File: src/rtl/cmp_seq_if.sv
// Request/result bundle between a datapath and the
// nibble-serial compare controller.
interface cmp_seq_if #(
  parameter int NIBBLES = 4,
  parameter int CW      = $clog2(NIBBLES + 1)
);
  logic                 start;
  logic                 abort;
  logic [4*NIBBLES-1:0] a;
  logic [4*NIBBLES-1:0] b;
  logic                 busy;
  logic                 done;
  logic                 e;
  logic                 g;
  logic                 l;
  logic [CW-1:0]        nib_cnt;

  modport master (
    output start, abort, a, b,
    input  busy, done, e, g, l, nib_cnt
  );

  modport slave (
    input  start, abort, a, b,
    output busy, done, e, g, l, nib_cnt
  );
endinterface

File: src/rtl/cmp_seq_ctrl.sv
// Nibble-serial unsigned magnitude compare, MSB nibble
// first, stopping at the first unequal nibble.
module cmp_seq_ctrl #(
  parameter int NIBBLES = 4,
  parameter int CW      = $clog2(NIBBLES + 1)
) (
  input logic      clk,
  input logic      rst_n,
  cmp_seq_if.slave bus
);
  localparam int W = 4 * NIBBLES;

  typedef enum logic {
    IDLE,
    CMP
  } state_t;

  state_t        state_q, state_d;
  logic [W-1:0]  a_q, a_d;
  logic [W-1:0]  b_q, b_d;
  logic [CW-1:0] idx_q, idx_d;
  logic [CW-1:0] cnt_q, cnt_d;
  logic          e_q, e_d;
  logic          g_q, g_d;
  logic          l_q, l_d;
  logic          done_q, done_d;

  logic [W-1:0]  a_sh;
  logic [W-1:0]  b_sh;
  logic [3:0]    na;
  logic [3:0]    nb;

  // the shared 4-bit slice sees the nibble at idx
  always_comb begin
    a_sh = a_q >> {idx_q, 2'b00};
    b_sh = b_q >> {idx_q, 2'b00};
    na   = a_sh[3:0];
    nb   = b_sh[3:0];
  end

  always_comb begin
    state_d = state_q;
    a_d     = a_q;
    b_d     = b_q;
    idx_d   = idx_q;
    cnt_d   = cnt_q;
    e_d     = e_q;
    g_d     = g_q;
    l_d     = l_q;
    done_d  = 1'b0;
    unique case (state_q)
      IDLE: begin
        if (bus.start) begin
          a_d     = bus.a;
          b_d     = bus.b;
          idx_d   = CW'(NIBBLES - 1);
          cnt_d   = '0;
          e_d     = 1'b0;
          g_d     = 1'b0;
          l_d     = 1'b0;
          state_d = CMP;
        end
      end
      CMP: begin
        if (bus.abort) begin
          state_d = IDLE;
        end else if (na != nb) begin
          g_d     = (na > nb);
          l_d     = (na < nb);
          cnt_d   = CW'(NIBBLES) - idx_q;
          done_d  = 1'b1;
          state_d = IDLE;
        end else if (idx_q == '0) begin
          e_d     = 1'b1;
          cnt_d   = CW'(NIBBLES);
          done_d  = 1'b1;
          state_d = IDLE;
        end else begin
          idx_d = idx_q - 1'b1;
        end
      end
      default: state_d = IDLE;
    endcase
  end

  always_ff @(posedge clk or negedge rst_n) begin
    if (!rst_n) begin
      state_q <= IDLE;
      a_q     <= '0;
      b_q     <= '0;
      idx_q   <= '0;
      cnt_q   <= '0;
      e_q     <= 1'b0;
      g_q     <= 1'b0;
      l_q     <= 1'b0;
      done_q  <= 1'b0;
    end else begin
      state_q <= state_d;
      a_q     <= a_d;
      b_q     <= b_d;
      idx_q   <= idx_d;
      cnt_q   <= cnt_d;
      e_q     <= e_d;
      g_q     <= g_d;
      l_q     <= l_d;
      done_q  <= done_d;
    end
  end

  assign bus.busy    = (state_q == CMP);
  assign bus.done    = done_q;
  assign bus.e       = e_q;
  assign bus.g       = g_q;
  assign bus.l       = l_q;
  assign bus.nib_cnt = cnt_q;
endmodule

File: src/flat_wrapper.sv
// flat-port wrapper written by rule: the top's interface ports become plain ports
module cmp_seq_ctrl_flat 
#(
  parameter int NIBBLES = 4,
  parameter int CW      = $clog2(NIBBLES + 1)
)
  (clk, rst_n, bus_start, bus_abort, bus_a, bus_b, bus_busy, bus_done, bus_e, bus_g, bus_l, bus_nib_cnt);
  cmp_seq_if #(.NIBBLES(NIBBLES), .CW(CW)) bus_i ();
  input logic clk;
  input logic rst_n;
  input wire logic [$bits(bus_i.start)-1:0] bus_start;
  input wire logic [$bits(bus_i.abort)-1:0] bus_abort;
  input wire logic [$bits(bus_i.a)-1:0] bus_a;
  input wire logic [$bits(bus_i.b)-1:0] bus_b;
  output wire logic [$bits(bus_i.busy)-1:0] bus_busy;
  output wire logic [$bits(bus_i.done)-1:0] bus_done;
  output wire logic [$bits(bus_i.e)-1:0] bus_e;
  output wire logic [$bits(bus_i.g)-1:0] bus_g;
  output wire logic [$bits(bus_i.l)-1:0] bus_l;
  output wire logic [$bits(bus_i.nib_cnt)-1:0] bus_nib_cnt;
  assign bus_i.start = bus_start;
  assign bus_i.abort = bus_abort;
  assign bus_i.a = bus_a;
  assign bus_i.b = bus_b;
  assign bus_busy = bus_i.busy;
  assign bus_done = bus_i.done;
  assign bus_e = bus_i.e;
  assign bus_g = bus_i.g;
  assign bus_l = bus_i.l;
  assign bus_nib_cnt = bus_i.nib_cnt;
  cmp_seq_ctrl #(.NIBBLES(NIBBLES), .CW(CW)) u_core (.clk(clk), .rst_n(rst_n), .bus(bus_i));
endmodule
File: config.mk
export PLATFORM = asap7
export DESIGN_NAME = cmp_seq_ctrl_flat
export DESIGN_NICKNAME = d
export VERILOG_FILES = /design/src/rtl/cmp_seq_if.sv /design/src/rtl/cmp_seq_ctrl.sv /design/src/flat_wrapper.sv
export SDC_FILE = /design/constraint.sdc
export NUM_CORES = 1
export LEC_CHECK = 0
export BUFFER_PORTS_ARGS = -buffer_cell BUFx2_ASAP7_75t_R
export CAP_MARGIN = 15
export CORE_MARGIN = 2
export CORE_UTILIZATION = 50
export CORNER = BC
export CTS_CLUSTER_SIZE = 8
export DETAILED_ROUTE_END_ITERATION = 10
export GPL_ROUTABILITY_DRIVEN = 1
export PLACE_DENSITY = 0.73
export SYNTH_ARGS = -nofsm -noshare
export SYNTH_HDL_FRONTEND = slang
export SYNTH_SLANG_ARGS = --single-unit
File: constraint.sdc
# times in ps, capacitances in fF
create_clock -name clk -period 260 [get_ports clk]
set_input_delay 78 -clock clk [delete_from_list [all_inputs] [get_ports clk]]
set_output_delay 78 -clock clk [all_outputs]
set_load 1 [all_outputs]
======== Yosys cells after proc, flatten, opt, wreduce, memory -nomap -nowiden ========
Index checks and enable logic that the tools add are counted.
word-level totals
  logic and storage cells ................. 60
  input bits .............................. 36
  register bits after elaboration ......... 43
  output and inout port bits .............. 8
cells by class
  bitwise gates (word level) .............. 1
  multiplexer cells ....................... 30
  shifts and indexed selects .............. 2
  equal/unequal tests ..................... 8
  reduce and logical (&&, ||, !) cells .... 6
  $add $sub $neg .......................... 2
  order comparisons ....................... 2
operators by type and width
  operator               number
  $shr A16 B5 Y4         2
  $mux W3                8
  $mux W1                16
  $ne A2 B2 Y1 const B   6
  $pmux W3 S2            2
  $pmux W1 S2            4
  $reduce_and A4 Y1      2
  $reduce_and A3 Y1      2
  $gt A4 B4 Y1           1
  $lt A4 B4 Y1           1
  $ne A4 B4 Y1           1
  $logic_not A3 Y1       1
  $ne A3 B3 Y1 const B   1
  $sub A3 B1 Y3 const B  1
  $sub A3 B3 Y3 const A  1
  $reduce_and A2 Y1      1
  $not A1 Y1             1

======== Depth between registers and ports, before layout ========
Gate-level depths: netlist of the first run.
  word-level depth ........................ 5
  gate-level depth with buffers ........... 10
  depth with buffers taken out ............ 7

======== Worst setup path after synthesis of the first run ========
Ideal clock, no wire load.
  kind .................................... flip-flop to flip-flop
  start ................................... register u_core.idx_q[0]
  end ..................................... register u_core.e_q, in the netlist u_core.bus.e
  cell stages (with the launch flop) ...... 10
  required time ........................... 244.8 ps
  setup time .............................. 15.2 ps
  clock period less this slack ............ 238.8 ps
  path slack .............................. 21.2 ps
  path buffers ............................ 3
  arrival time ............................ 223.6 ps
  cell sequence ........................... DFFASRHQNx1 BUFx6f BUFx2 OA211x2 OR4x1 AO22x1 OA21x2 BUFx6f OR4x1 AOI21x1
between the ends
  longest elaborated chain between the ends .. 4
  elaborated cells on any way between the ends .. 7
  classes of those cells .................. 3 x eq/ne; 2 x shift; 2 x reduce/logical
RTL lines
  item                                  RTL line                                source
  start, declared                       cmp_seq_ctrl.sv:21                      logic [CW-1:0] idx_q, idx_d;
  start signal, assigned                cmp_seq_ctrl.sv:101                     idx_q <= idx_d;
  $shr A16 B5 Y4 (on tied branches)     cmp_seq_ctrl.sv:35, cmp_seq_ctrl.sv:36
  $ne A4 B4 Y1                          cmp_seq_ctrl.sv:67                      end else if (na != nb) begin
  $ne A2 B2 Y1 (no source line)         -
  $reduce_and A4 Y1 (no source line) *  -
  end signal, assigned                  cmp_seq_ctrl.sv:93                      e_q <= 1'b0;
  end signal, assigned                  cmp_seq_ctrl.sv:103                     e_q <= e_d;
  end, declared                         cmp_seq_ctrl.sv:23                      logic e_q, e_d;
Mark *: on every way between the ends. The rest lies on a longest branch, timed or not.
A chain may end at the register's enable or synchronous reset.

======== Worst setup path after layout of the first run ========
Ends and elaborated chain as after synthesis.

==> results of run 1 <==
final timing paths:
kind                                  from        endpoint  slack [ps]  cells after the start
max                        u_core.idx_q[0]    u_core.bus.e           7                      8
min                           u_core.bus.e    u_core.bus.e          42                      1
max reg2reg                u_core.idx_q[0]    u_core.bus.e           7                      8
min reg2reg                   u_core.bus.e    u_core.bus.e          42                      1
max in group asynchronous            rst_n  u_core.b_q[14]         169                      1
min in group asynchronous            rst_n  u_core.a_q[13]          60                      1
timing repair:
| action | CTS | global route |
|---|---|---|
| setup buffers | 0 | 0 |
| setup endpoints to repair | 0 | 1 |
| gates resized for setup | 0 | 1 |
layer usage:
metal	wire (microns)	GRT usage (%)	vias up
M1	-	-	922
M2	270	13.2	1288
M3	279	9.34	132
M4	65	2.15	26
M5	26	1.74	0
M6	0	0	0
M7	0	0	-
state kept, by name (all words and copies together) (netlist names):
register / cells
u_core.a_q: 16
u_core.b_q: 16
u_core.bus.done: 1
u_core.bus.busy: 1
u_core.bus.nib_cnt: 3
u_core.bus.l: 1
u_core.bus.g: 1
u_core.idx_q: 3
u_core.bus.e: 1
critical path: cells and delay by family (launching register included):
family | cells | cell delay, ps
AND/OR/NAND/NOR | 3 | 65
flip-flops | 1 | 52
AO/OA/AOI/OAI | 4 | 89
buffers and inverters | 1 | 28
Yosys cell counts:
cell type,n
AND2x2,4
AND3x1,16
AO211x2,3
AO21x1,30
AO221x1,1
AO22x1,3
AO32x1,2
AOI211x1,1
AOI21x1,2
BUFx12f,1
BUFx2,12
BUFx3,1
BUFx6f,2
DFFASRHQNx1,43
INVx1,26
MAJx2,1
NAND2x1,21
NOR2x1,22
OA211x2,15
OA21x2,9
OA33x2,1
OAI21x1,3
OAI22x1,3
OR2x2,4
OR3x1,2
OR4x1,6
TIEHIx1,1
XNOR2x2,1
cell families after synthesis:
group           Yosys count  synth area share [%]
simple gates             75                  19.5
compound gates           73                  23.8
flops                    43                  47.9
buf+inv                  42                  7.79
xor+xnor                  1                 0.471
fa+ha+maj                 1                 0.385
other cells               1                 0.128
power groups by stage:
stage	clock network [uW]	logic [uW]	registers, uW
floorplan	0	234	297
finish	145	266	297
detailed placement	0	266	304
CTS	147	266	297
global placement	0	264	304
global route	154	281	300
layout make-up:
cell class | count | area share (%)
inverter | 26 | 2.79
timing repair buffer | 49 | 9.56
tie | 43 | 4.62
tap | 58 | 4.15
multi-input combinational | 150 | 36.9
sequential | 43 | 40.0
clock buffer | 7 | 1.90
cell usage in the layout (no fill, tap or decap):
cell / netlist / routed
OR2x2: 4 / 4
OA21x2: 9 / 9
XNOR2x2: 1 / 1
MAJx2: 1 / 1
OR3x1: 2 / 2
AO22x1: 3 / 3
OR4x1: 6 / 6
NAND2x1: 21 / 21
TIEHIx1: 1 / 43
OA33x2: 1 / 1
BUFx2: 12 / 48
BUFx12: 0 / 1
AOI21x1: 2 / 2
NOR2x1: 22 / 22
AOI211x1: 1 / 1
OAI21x1: 3 / 3
AND2x2: 4 / 4
OA211x2: 15 / 15
AND3x1: 16 / 16
BUFx8: 0 / 1
DFFASRHQNx1: 43 / 43
INVx1: 26 / 26
AO211x2: 3 / 3
BUFx6f: 2 / 2
AO221x1: 1 / 1
BUFx3: 1 / 3
OAI22x1: 3 / 3
AO32x1: 2 / 2
AO21x1: 30 / 30
BUFx10: 0 / 1
per-stage QoR:
| stage | total power [uW] | hold WS, ps | worst slack [ps] | util (%) | instances |
|---|---|---|---|---|---|
| 4_1_cts | 711 | 41.7 | 8.76 | 63.7 | 376 |
| 5_1_grt | 735 | 42.5 | 0.748 | 63.8 | 376 |
| 2_1_floorplan | 531 | 38.2 | 21.2 | - | 278 |
| 6_report | 708 | 42.1 | 7.40 | 63.8 | 376 |
| 3_3_place_gp | 567 | 41.1 | 15.7 | 62.5 | 369 |
| 3_5_place_dp | 569 | 40.7 | 13.0 | 62.5 | 369 |
==> load_flow_metrics.sql, run 1 <==
INSERT INTO impl_metrics (metric_group, metric, value, unit) VALUES
('timing', 'worst_pin_slew', '140', 'ps'),
('cells_and_area', 'num-fill-cells', '391', ''),
('timing', 'final.setup_skew', '4.01', 'ps'),
('detailed_routing', 'route.final.wire_length', '641', 'microns'),
('critical_path', 'timing.critical_path.cells', 'BUFx10 > NAND2x1 > OA211x2 > OR4x1 > AO22x1 > OA21x2 > OR4x1 > AOI21x1', ''),
('timing', 'slew_headroom', '56.1', '%'),
('critical_path', 'worst-endpoint-arrival', '280', 'ps'),
('clocking', 'cts_tree', 'built', ''),
('power_and_ir_drop', 'power.internal', '470', 'uW'),
('cells_and_area', 'syn_to_final_growth', '19.6', '%'),
('detailed_routing', 'per_cell_via_count_in_the_routed_design', '6.30', ''),
('clocking', 'cts_buffers', '5', ''),
('critical_path', 'critical_path_class', 'register to register', ''),
('detailed_routing', 'drcViolationCount', '0', ''),
('clocking', 'ctsHoldBuffers', '0', ''),
('power_and_ir_drop', 'power_per_cell_area', '17400', 'nW/um^2'),
('floorplanning', 'die_height', '12.3', 'microns'),
('grt', 'grt_start_max_net_pins', '44', ''),
('cells_and_area', 'multiInputGateArea', '15.0', 'sq um'),
('clocking', 'path_clk_slew', '28', 'ps'),
('floorplanning', 'dieArea', '150', 'sq um'),
('placed_design', 'dp_hpwl', '496', 'microns'),
('cells_and_area', 'final_design_area_no_fill', '40.7', 'sq um'),
('timing', 'min_period_over_period', '97.2', '%'),
('power_and_ir_drop', 'leakage', '0.0194', 'uW'),
('critical_path', 'critical_path.slowest_cell', 'DFFASRHQNx1', ''),
('clocking', 'ctsRootBufferMaster', 'BUFx2', ''),
('power_and_ir_drop', 'seqPwrFrac', '41.9', '%'),
('power_and_ir_drop', 'p_sw', '238', 'uW'),
('grt', 'first_global_vias', '2203', ''),
('placed_design', 'globalplace.congestion', '0.549', ''),
('synth', 'post-synth-top-area-cell', 'DFFASRHQNx1', ''),
('timing', 'tns_setup', '0', 'ps'),
('detailed_routing', 'avgRoutedWirePerCell', '1.70', 'microns'),
('detailed_routing', 'router_iterations_before_antenna_repair', '4', ''),
('synth', 'synth.ff_latch_count', '43', ''),
('cells_and_area', 'layout.area.seq', '16.3', 'sq um'),
('floorplanning', 'initial_core_util', '53.3', '%'),
('detailed_routing', 'antenna_violating_nets_post_route', '0', ''),
('critical_path', 'worst-endpoint-required', '287', 'ps'),
('detailed_routing', 'drt-initial-drc-count', '77', ''),
('synth', 'yosys_warnings', '1', ''),
('timing', 'finalSetupViolCount', '0', ''),
('critical_path', 'most_repeated_library_cell_on_the_critical_path', 'OR4x1', ''),
('synth', 'mappedNetlistArea', '34.0', 'sq um'),
('power_and_ir_drop', 'p_sw_share', '33.7', '%'),
('floorplanning', 'fp-row-count', '29', ''),
('grt', 'grt_use_total', '5.38', '%'),
('synth', 'register_area_share_after_synthesis', '47.9', '%'),
('timing', 'final_hold_viol_count', '0', ''),
('power_and_ir_drop', 'clkPwrFrac', '20.4', '%'),
('flow_run', 'max_cap_viol_count', '0', ''),
('timing', 'drv_slew', '0', ''),
('clocking', 'cts_max_path_buffers', '2', ''),
('timing', 'fin_crit', '253', 'ps'),
('grt', 'grt_pass1_wl', '1.08', 'mm'),
('cells_and_area', 'antenna_cells', '0', ''),
('critical_path', 'crit_path_end_kind', 'register', ''),
('grt', 'global_route.overflow_total', '0', ''),
('critical_path', 'worst_setup_path_start_kind', 'register', ''),
('floorplanning', 'fp.dieW', '12.3', 'microns'),
('run_status', 'status', 'finished, final reports clean', ''),
('clocking', 'htree_num_levels', '2', ''),
('cells_and_area', 'drive_above_1_share', '29.6', '%'),
('synth', 'synth.top_cells.by_area', 'DFFASRHQNx1 (48%), AO21x1 (7.7%), NOR2x1 (5.7%)', ''),
('floorplanning', 'design.portCount', '44', ''),
('critical_path', 'crit_fanout', '34', ''),
('power_and_ir_drop', 'power_share_of_the_combinational_group', '37.6', '%'),
('clocking', 'cts.sinks', '43', ''),
('synth', 'ys_types', '28', ''),
('min_path', 'min_path_type', 'register to register', ''),
('placed_design', 'numPortBuffers', '43', ''),
('placed_design', 'placed_cell_area', '39.9', 'sq um'),
('synth', 'yosysTopAreaCellShare', '47.9', '%'),
('timing', 'rsz_0062_raised_after_global_routing', 'no', ''),
('synth', 'synth_area_per_cell', '0.144', 'sq um'),
('clocking', 'worst_skew_pair.late_latency', '40', 'ps'),
('synth', 'syn-instance-count', '236', ''),
('detailed_routing', 'route.vias.total', '2368', ''),
('timing', 'fmaxAchievable', '3960', 'MHz'),
('power_and_ir_drop', 'max-vdd-ir-drop', '3830', 'uV'),
('cells_and_area', 'num-nets-final', '354', ''),
('floorplanning', 'floorplan.core_area', '63.8', 'sq um'),
('critical_path', 'cp_slowest_stage_delay', '52', 'ps');
Note: power is estimated with default switching activity, not from simulation.
==> inputs of run 2 (changes only) <==
==> constraint.sdc (replaced) <==
# times in ps, capacitances in fF
create_clock -name clk -period 240 [get_ports clk]
set_input_delay 72 -clock clk [delete_from_list [all_inputs] [get_ports clk]]
set_output_delay 72 -clock clk [all_outputs]
set_load 1 [all_outputs]
==> run 2 against run 1 <==
Effect of this change:
- the flow now finishes with violations (setup timing)
- non-clock buffer count is 16 higher
- die area stayed put
- critical path type unchanged
- global-route usage is 0.41 points higher
- sequential cell count stayed put
- routed wire length is 11% higher
- critical endpoint unchanged
- critical path depth stayed put
- clock skew is 0.86 ps higher
- largest cell class unchanged
- fmax is 4.8% higher
- worst setup slack worse by 8.5 ps
==> load_flow_metrics.sql, run 2 (synthesis results as in run 1) <==
INSERT INTO impl_metrics (metric_group, metric, value, unit) VALUES
('run_status', 'status', 'finished with violations', ''),
('run_status', 'violations', 'setup timing', ''),
('floorplanning', 'dieArea', '150', 'sq um'),
('cells_and_area', 'final_design_area_no_fill', '42.3', 'sq um'),
('power_and_ir_drop', 'clkPwrFrac', '19.5', '%'),
('critical_path', 'crit_fanout', '6', ''),
('cells_and_area', 'layout.core_utilization', '66.2', '%'),
('timing', 'slew_headroom', '57.3', '%'),
('power_and_ir_drop', 'power.internal', '526', 'uW'),
('critical_path', 'worst-endpoint-required', '268', 'ps'),
('floorplanning', 'initial_core_util', '53.3', '%'),
('detailed_routing', 'antenna_violating_nets_post_route', '0', ''),
('min_path', 'worstHoldEndpoint', 'u_core.b_q[1]', ''),
('critical_path', 'crit_path_end_kind', 'register', ''),
('clocking', 'cts.sinks', '43', ''),
('power_and_ir_drop', 'power_share_of_the_combinational_group', '40.0', '%'),
('detailed_routing', 'route.final.wire_length', '710', 'microns'),
('timing', 'final_hold_viol_count', '0', ''),
('grt', 'grt_pass1_wl', '1.14', 'mm'),
('placed_design', 'pre_cts_ws', '1.94', 'ps'),
('clocking', 'ctsRootBufferMaster', 'BUFx2', ''),
('critical_path', 'timing.critical_path.cells', 'BUFx6f > AND2x2 > AO211x2 > OA211x2 > AO211x2 > OA21x2 > OR4x1 > AOI21x1', ''),
('detailed_routing', 'drt-initial-drc-count', '124', ''),
('clocking', 'cts_max_path_buffers', '2', ''),
('floorplanning', 'fp.dieW', '12.3', 'microns'),
('critical_path', 'rr_worst_depth', '8', ''),
('detailed_routing', 'drcViolationCount', '0', ''),
('clocking', 'htree_num_levels', '2', ''),
('grt', 'first_global_vias', '2284', ''),
('grt', 'grt_start_max_net_pins', '44', ''),
('critical_path', 'worst_setup_path_start_kind', 'register', ''),
('clocking', 'path_clk_slew', '30', 'ps'),
('floorplanning', 'floorplan.core_area', '63.8', 'sq um'),
('min_path', 'min_path_type', 'input port to register', ''),
('critical_path', 'timing.rr.end', 'u_core.bus.e', ''),
('critical_path', 'worst-endpoint-arrival', '269', 'ps'),
('placed_design', 'globalplace.congestion', '0.541', ''),
('critical_path', 'critical_path.slowest_cell', 'DFFASRHQNx1', ''),
('critical_path', 'critical_path_class', 'register to register', ''),
('power_and_ir_drop', 'max-vdd-ir-drop', '3810', 'uV'),
('cells_and_area', 'syn_to_final_growth', '24.1', '%'),
('grt', 'grt_use_total', '5.78', '%'),
('critical_path', 'rrSetupSlack', '-1', 'ps'),
('power_and_ir_drop', 'seqPwrFrac', '40.5', '%'),
('timing', 'layout_setup_ws', '-1.06', 'ps'),
('cells_and_area', 'antenna_cells', '0', ''),
('clocking', 'worst_skew_pair.late_latency', '41', 'ps'),
('timing', 'fmaxAchievable', '4150', 'MHz'),
('timing', 'finalSetupViolCount', '1', ''),
('grt', 'global_route.overflow_total', '0', ''),
('clocking', 'cts_buffers', '5', ''),
('floorplanning', 'fp-row-count', '29', ''),
('detailed_routing', 'router_iterations_before_antenna_repair', '4', ''),
('min_path', 'hold_path.startpoint', 'bus_b[1]', ''),
('clocking', 'ctsHoldBuffers', '0', ''),
('power_and_ir_drop', 'leakage', '0.0209', 'uW'),
('flow_run', 'max_cap_viol_count', '0', ''),
('placed_design', 'placed_cell_area', '41.0', 'sq um'),
('timing', 'worst_pin_slew', '136', 'ps'),
('power_and_ir_drop', 'p_sw', '274', 'uW'),
('critical_path', 'most_repeated_library_cell_on_the_critical_path', 'AO211x2', ''),
('detailed_routing', 'avgRoutedWirePerCell', '1.80', 'microns'),
('power_and_ir_drop', 'p_sw_share', '34.2', '%'),
('critical_path', 'cp_slowest_stage_delay', '61', 'ps'),
('floorplanning', 'design.portCount', '44', ''),
('timing', 'rsz_0062_raised_after_global_routing', 'yes', ''),
('placed_design', 'numPortBuffers', '43', ''),
('cells_and_area', 'drive_above_1_share', '33.6', '%'),
('timing', 'min_period_over_period', '100', '%'),
('detailed_routing', 'route.vias.total', '2540', ''),
('floorplanning', 'die_height', '12.3', 'microns'),
('timing', 'drv_slew', '0', ''),
('cells_and_area', 'mostFrequentLayoutCell', 'BUFx2', ''),
('cells_and_area', 'num-nets-final', '371', ''),
('cells_and_area', 'num-fill-cells', '384', ''),
('detailed_routing', 'per_cell_via_count_in_the_routed_design', '6.45', ''),
('power_and_ir_drop', 'power_per_cell_area', '18900', 'nW/um^2'),
('cells_and_area', 'biggestRegsByFlops', 'u_core.a_q x16, u_core.b_q x16', ''),
('cells_and_area', 'most-common-layout-cells', 'BUFx2 (49), DFFASRHQNx1 (43), TIEHIx1 (43), AO21x1 (30), INVx1 (26)', ''),
('timing', 'final.setup_skew', '4.86', 'ps'),
('clocking', 'cts_tree', 'built', ''),
('critical_path', 'worst_r2r_startpoint', 'u_core.idx_q[0]', ''),
('placed_design', 'dp_hpwl', '535', 'microns'),
('min_path', 'holdPathStages', '2', ''),
('timing', 'fin_crit', '241', 'ps');
[run 2: cell types whose count changed in the layout (fill, tap and decap cells not counted)]
cell / change
BUFx3: +15
AO22x2: +1
BUFx8: +1
BUFx12: -1
OA21x2: +1
BUFx6f: +2
BUFx10: -1
BUFx2: +1
AO22x1: -1
[run 2: worst max path at each step]
stage / start / slack (ps) / cells after the start / endpoint
finish: u_core.idx_q[0] / -1 / 8 / u_core.bus.e
detailed placement: u_core.idx_q[0] / 2 / 8 / u_core.bus.e
global route: u_core.idx_q[0] / -6 / 8 / u_core.bus.e
global placement: u_core.idx_q[0] / 5 / 8 / u_core.bus.e
CTS: u_core.idx_q[0] / 0.1 / 8 / u_core.bus.e
floorplan: u_core.idx_q[0] / 1 / 9 / u_core.bus.e
[run 2: area by class of cell]
class / count / area, sq um / area share (%)
flip-flops and latches: 43 / 16.3 / 38.6
multi-input cells: 151 / 15.2 / 35.9
repair buffers: 65 / 5.29 / 12.5
tie cells: 43 / 1.88 / 4.45
well taps: 58 / 1.69 / 4.00
inverters: 26 / 1.14 / 2.69
clock buffers: 8 / 0.787 / 1.86
[run 2: per-stage QoR]
step | hold slack (ps) | power [uW] | instances | setup TNS, ps
after floorplan | 38.2 | 575 | 278 | 0
after global placement | 40.0 | 633 | 382 | 0
after detailed placement | 40.2 | 637 | 382 | 0
after CTS | 40.6 | 801 | 394 | 0
after global routing | 37.9 | 826 | 394 | -19.6
final | 40.0 | 801 | 394 | -1.06
[run 2: power groups by stage]
stage               registers, uW  clock network, uW  logic, uW
floorplan                     322                  0        254
global placement              329                  0        305
detailed placement            330                  0        307
CTS                           324                156        320
global route                  327                164        335
finish                        324                156        320
[run 2: what timing repair did]
action / in CTS / in global routing
pin swaps: 2 / 4
setup buffers: 1 / 0
endpoints found under the setup margin: 1 / 8
gates cloned: 3 / 0
gates resized for setup: 6 / 0
[run 2: worst max-delay path, delay by kind of cell, from the launching register on]
family,cells,cell delay (ps)
DFF,1,61
buffers and inverters,1,23
AOI/OAI and AO/OA,5,100
and+or+nand+nor,2,43
[run 2: layer usage]
metal | GRT usage (%) | wire length, microns | vias to the layer above | part of all wire [%]
M4 | 2.28 | 63 | 24 | 8.9
M6 | 0 | 0 | 0 | 0
M3 | 10.8 | 328 | 146 | 46
M1 | - | - | 959 | -
M5 | 1.50 | 23 | 0 | 3.2
M7 | 0 | 0 | - | 0
M2 | 13.6 | 294 | 1411 | 41
==> inputs of run 3 (changes only) <==
--- a/config.mk
+++ b/config.mk
@@ -5,6 +5,7 @@
 export SDC_FILE = /design/constraint.sdc
 export NUM_CORES = 1
 export LEC_CHECK = 0
+export ABC_AREA = 0
 export BUFFER_PORTS_ARGS = -buffer_cell BUFx2_ASAP7_75t_R
 export CAP_MARGIN = 15
 export CORE_MARGIN = 2
==> constraint.sdc (replaced) <==
# times in ps, capacitances in fF
create_clock -name clk -period 300 [get_ports clk]
set_input_delay 90 -clock clk [delete_from_list [all_inputs] [get_ports clk]]
set_output_delay 90 -clock clk [all_outputs]
set_load 1 [all_outputs]
==> run 3 against run 2 <==
Effect of this change:
- sequential cell count did not move
- global-route usage fell by 0.59 points
- hold slack improved by 2.0 ps
- clock-buffer cell count fell by 2
- critical path depth did not move
- highest routed layer unchanged
- clock skew fell by 0.67 ps
- register-to-register slack improved by 49 ps
- total power fell by 27%
- sequential power fell by 20%
- worst setup slack improved by 49 ps
- clock power fell by 36%
- combinational power fell by 29%
- largest power group unchanged
- the run now ends clean
==> load_flow_metrics.sql, run 3 (synthesis results as in run 1) <==
INSERT INTO impl_metrics (metric_group, metric, value, unit) VALUES
('run_status', 'status', 'finished, final reports clean', ''),
('timing', 'slew_headroom', '56.7', '%'),
('power_and_ir_drop', 'power_per_cell_area', '14600', 'nW/um^2'),
('grt', 'global_route.overflow_total', '0', ''),
('floorplanning', 'fp-row-count', '29', ''),
('timing', 'rsz_0062_raised_after_global_routing', 'no', ''),
('clocking', 'cts.sinks', '43', ''),
('placed_design', 'globalplace.congestion', '0.551', ''),
('detailed_routing', 'drt-initial-drc-count', '77', ''),
('floorplanning', 'floorplan.core_area', '63.8', 'sq um'),
('critical_path', 'worst_setup_path_start_kind', 'register', ''),
('flow_run', 'max_cap_viol_count', '0', ''),
('timing', 'tns_setup', '0', 'ps'),
('floorplanning', 'fp.dieW', '12.3', 'microns'),
('cells_and_area', 'num-nets-final', '354', ''),
('timing', 'finalSetupViolCount', '0', ''),
('timing', 'fin_crit', '252', 'ps'),
('timing', 'worst_pin_slew', '139', 'ps'),
('detailed_routing', 'router_iterations_before_antenna_repair', '3', ''),
('cells_and_area', 'layout.area.seq', '16.3', 'sq um'),
('critical_path', 'worst-endpoint-arrival', '280', 'ps'),
('floorplanning', 'die_height', '12.3', 'microns'),
('detailed_routing', 'route.final.wire_length', '636', 'microns'),
('detailed_routing', 'antenna_violating_nets_post_route', '0', ''),
('timing', 'final.setup_skew', '4.19', 'ps'),
('timing', 'final_hold_viol_count', '0', ''),
('timing', 'drv_slew', '0', ''),
('cells_and_area', 'final_design_area_no_fill', '40.3', 'sq um'),
('placed_design', 'placed_cell_area', '39.7', 'sq um'),
('timing', 'layout_setup_ws', '48.0', 'ps'),
('grt', 'grt_pass1_wl', '1.02', 'mm'),
('grt', 'global_route.usage.m4', '2.20', '%'),
('placed_design', 'numPortBuffers', '43', ''),
('detailed_routing', 'per_cell_via_count_in_the_routed_design', '6.22', ''),
('clocking', 'post_cts_setup_buffer_count', '0', ''),
('cells_and_area', 'biggestRegsByFlops', 'u_core.a_q x16, u_core.b_q x16', ''),
('clocking', 'cts_buffers', '5', ''),
('critical_path', 'crit_fanout', '24', ''),
('timing', 'final_hold_slack', '42.0', 'ps'),
('placed_design', 'dp_hpwl', '502', 'microns'),
('cells_and_area', 'syn_to_final_growth', '18.4', '%'),
('clocking', 'cts_tree', 'built', ''),
('clocking', 'ctsRootBufferMaster', 'BUFx2', ''),
('grt', 'first_global_vias', '2074', ''),
('detailed_routing', 'route.vias.total', '2344', ''),
('critical_path', 'worst_r2r_startpoint', 'u_core.idx_q[0]', ''),
('power_and_ir_drop', 'max-vdd-ir-drop', '3220', 'uV'),
('grt', 'grt_util_m2', '12.5', '%'),
('min_path', 'holdPathStages', '1', ''),
('min_path', 'worstHoldEndpoint', 'u_core.bus.e', ''),
('cells_and_area', 'num-fill-cells', '380', ''),
('critical_path', 'crit_path_end_kind', 'register', ''),
('grt', 'global_routing_m3_resource_utilization', '9.13', '%'),
('grt', 'grt_start_max_net_pins', '44', ''),
('clocking', 'ctsResizeCount', '0', ''),
('detailed_routing', 'avgRoutedWirePerCell', '1.69', 'microns'),
('critical_path', 'critical_path_class', 'register to register', ''),
('cells_and_area', 'multiInputGateArea', '15.0', 'sq um'),
('clocking', 'path_clk_slew', '29', 'ps'),
('cells_and_area', 'mostFrequentLayoutCell', 'BUFx2', ''),
('cells_and_area', 'most-common-layout-cells', 'BUFx2 (49), DFFASRHQNx1 (43), TIEHIx1 (43), AO21x1 (30), INVx1 (26)', ''),
('grt', 'globalRoute.busiestLayer', 'M2', ''),
('critical_path', 'timing.rr.end', 'u_core.bus.e', ''),
('clocking', 'ctsHoldBuffers', '0', ''),
('clocking', 'htree_num_levels', '2', ''),
('timing', 'min_period_over_period', '84.0', '%'),
('placed_design', 'pre_cts_ws', '53.8', 'ps'),
('min_path', 'min_path_type', 'register to register', ''),
('clocking', 'cts_max_path_buffers', '2', ''),
('timing', 'fmaxAchievable', '3970', 'MHz'),
('floorplanning', 'dieArea', '150', 'sq um'),
('critical_path', 'rrSetupSlack', '48', 'ps'),
('critical_path', 'rr_worst_depth', '8', ''),
('clocking', 'worst_skew_pair.late_latency', '40', 'ps'),
('cells_and_area', 'drive_above_1_share', '29.8', '%'),
('cells_and_area', 'antenna_cells', '0', ''),
('floorplanning', 'initial_core_util', '53.3', '%'),
('grt', 'grt_use_total', '5.19', '%'),
('power_and_ir_drop', 'leakage', '0.0188', 'uW'),
('floorplanning', 'design.portCount', '44', ''),
('min_path', 'hold_path.startpoint', 'u_core.bus.e', ''),
('detailed_routing', 'drcViolationCount', '0', ''),
('critical_path', 'worst-endpoint-required', '328', 'ps');
## run 3: cell count changes in the layout (fill, tap and decap cells not counted)
cell    delta
OA21x2     -1
INVx3      +2
BUFx3     -12
AO22x1     +1
BUFx8      -2
AO22x2     -1
BUFx6f     -4
## run 3: cell type report
| cell class | count | area share, % |
|---|---|---|
| multi-input combinational | 150 | 37.3 |
| tie | 43 | 4.67 |
| clock inverter | 2 | 0.362 |
| tap | 58 | 4.20 |
| clock buffer | 6 | 1.09 |
| sequential | 43 | 40.4 |
| inverter | 26 | 2.82 |
| timing repair buffer | 49 | 9.08 |
## run 3: critical path, stage by stage (launching register included)
cell	delay [ps]
DFFASRHQNx1	46
BUFx3	31
NAND2x1	8
OA211x2	31
OR4x1	27
AO22x1	20
OA21x2	30
OR4x1	31
AOI21x1	9
## run 3: stage by stage
| stage | std cells | util (%) | power [uW] |
|---|---|---|---|
| 6_report | 377 | 63.1 | 586 |
| 5_1_grt | 377 | 63.1 | 606 |
| 4_1_cts | 377 | 63.1 | 589 |
| 3_5_place_dp | 369 | 62.2 | 492 |
| 3_3_place_gp | 369 | 62.2 | 490 |
| 2_1_floorplan | 278 | - | 460 |
## run 3: worst max-delay path by stage
| stage | slack, ps | cells past startpoint | startpoint | to |
|---|---|---|---|---|
| after floorplan | 61 | 9 | u_core.idx_q[0] | u_core.bus.e |
| after global placement | 55 | 8 | u_core.idx_q[0] | u_core.bus.e |
| after detailed placement | 54 | 8 | u_core.idx_q[0] | u_core.bus.e |
| after CTS | 50 | 8 | u_core.idx_q[0] | u_core.bus.e |
| after global routing | 44 | 8 | u_core.idx_q[0] | u_core.bus.e |
| final | 48 | 8 | u_core.idx_q[0] | u_core.bus.e |
## run 3: routing by layer
layer,share of wire [%],vias to the layer above,wire (microns)
M1,-,923,-
M2,42,1273,266
M3,44,123,281
M4,9.7,25,62
M5,3.9,0,25
M6,0,0,0
M7,0,-,0
## run 3: report_power, final
group	switching [uW]	leakage (uW)	internal [uW]
clock	69.7	0.000359	30.6
sequential	27.9	0.00491	231
combinational	114	0.0136	114
total	211	0.0188	375
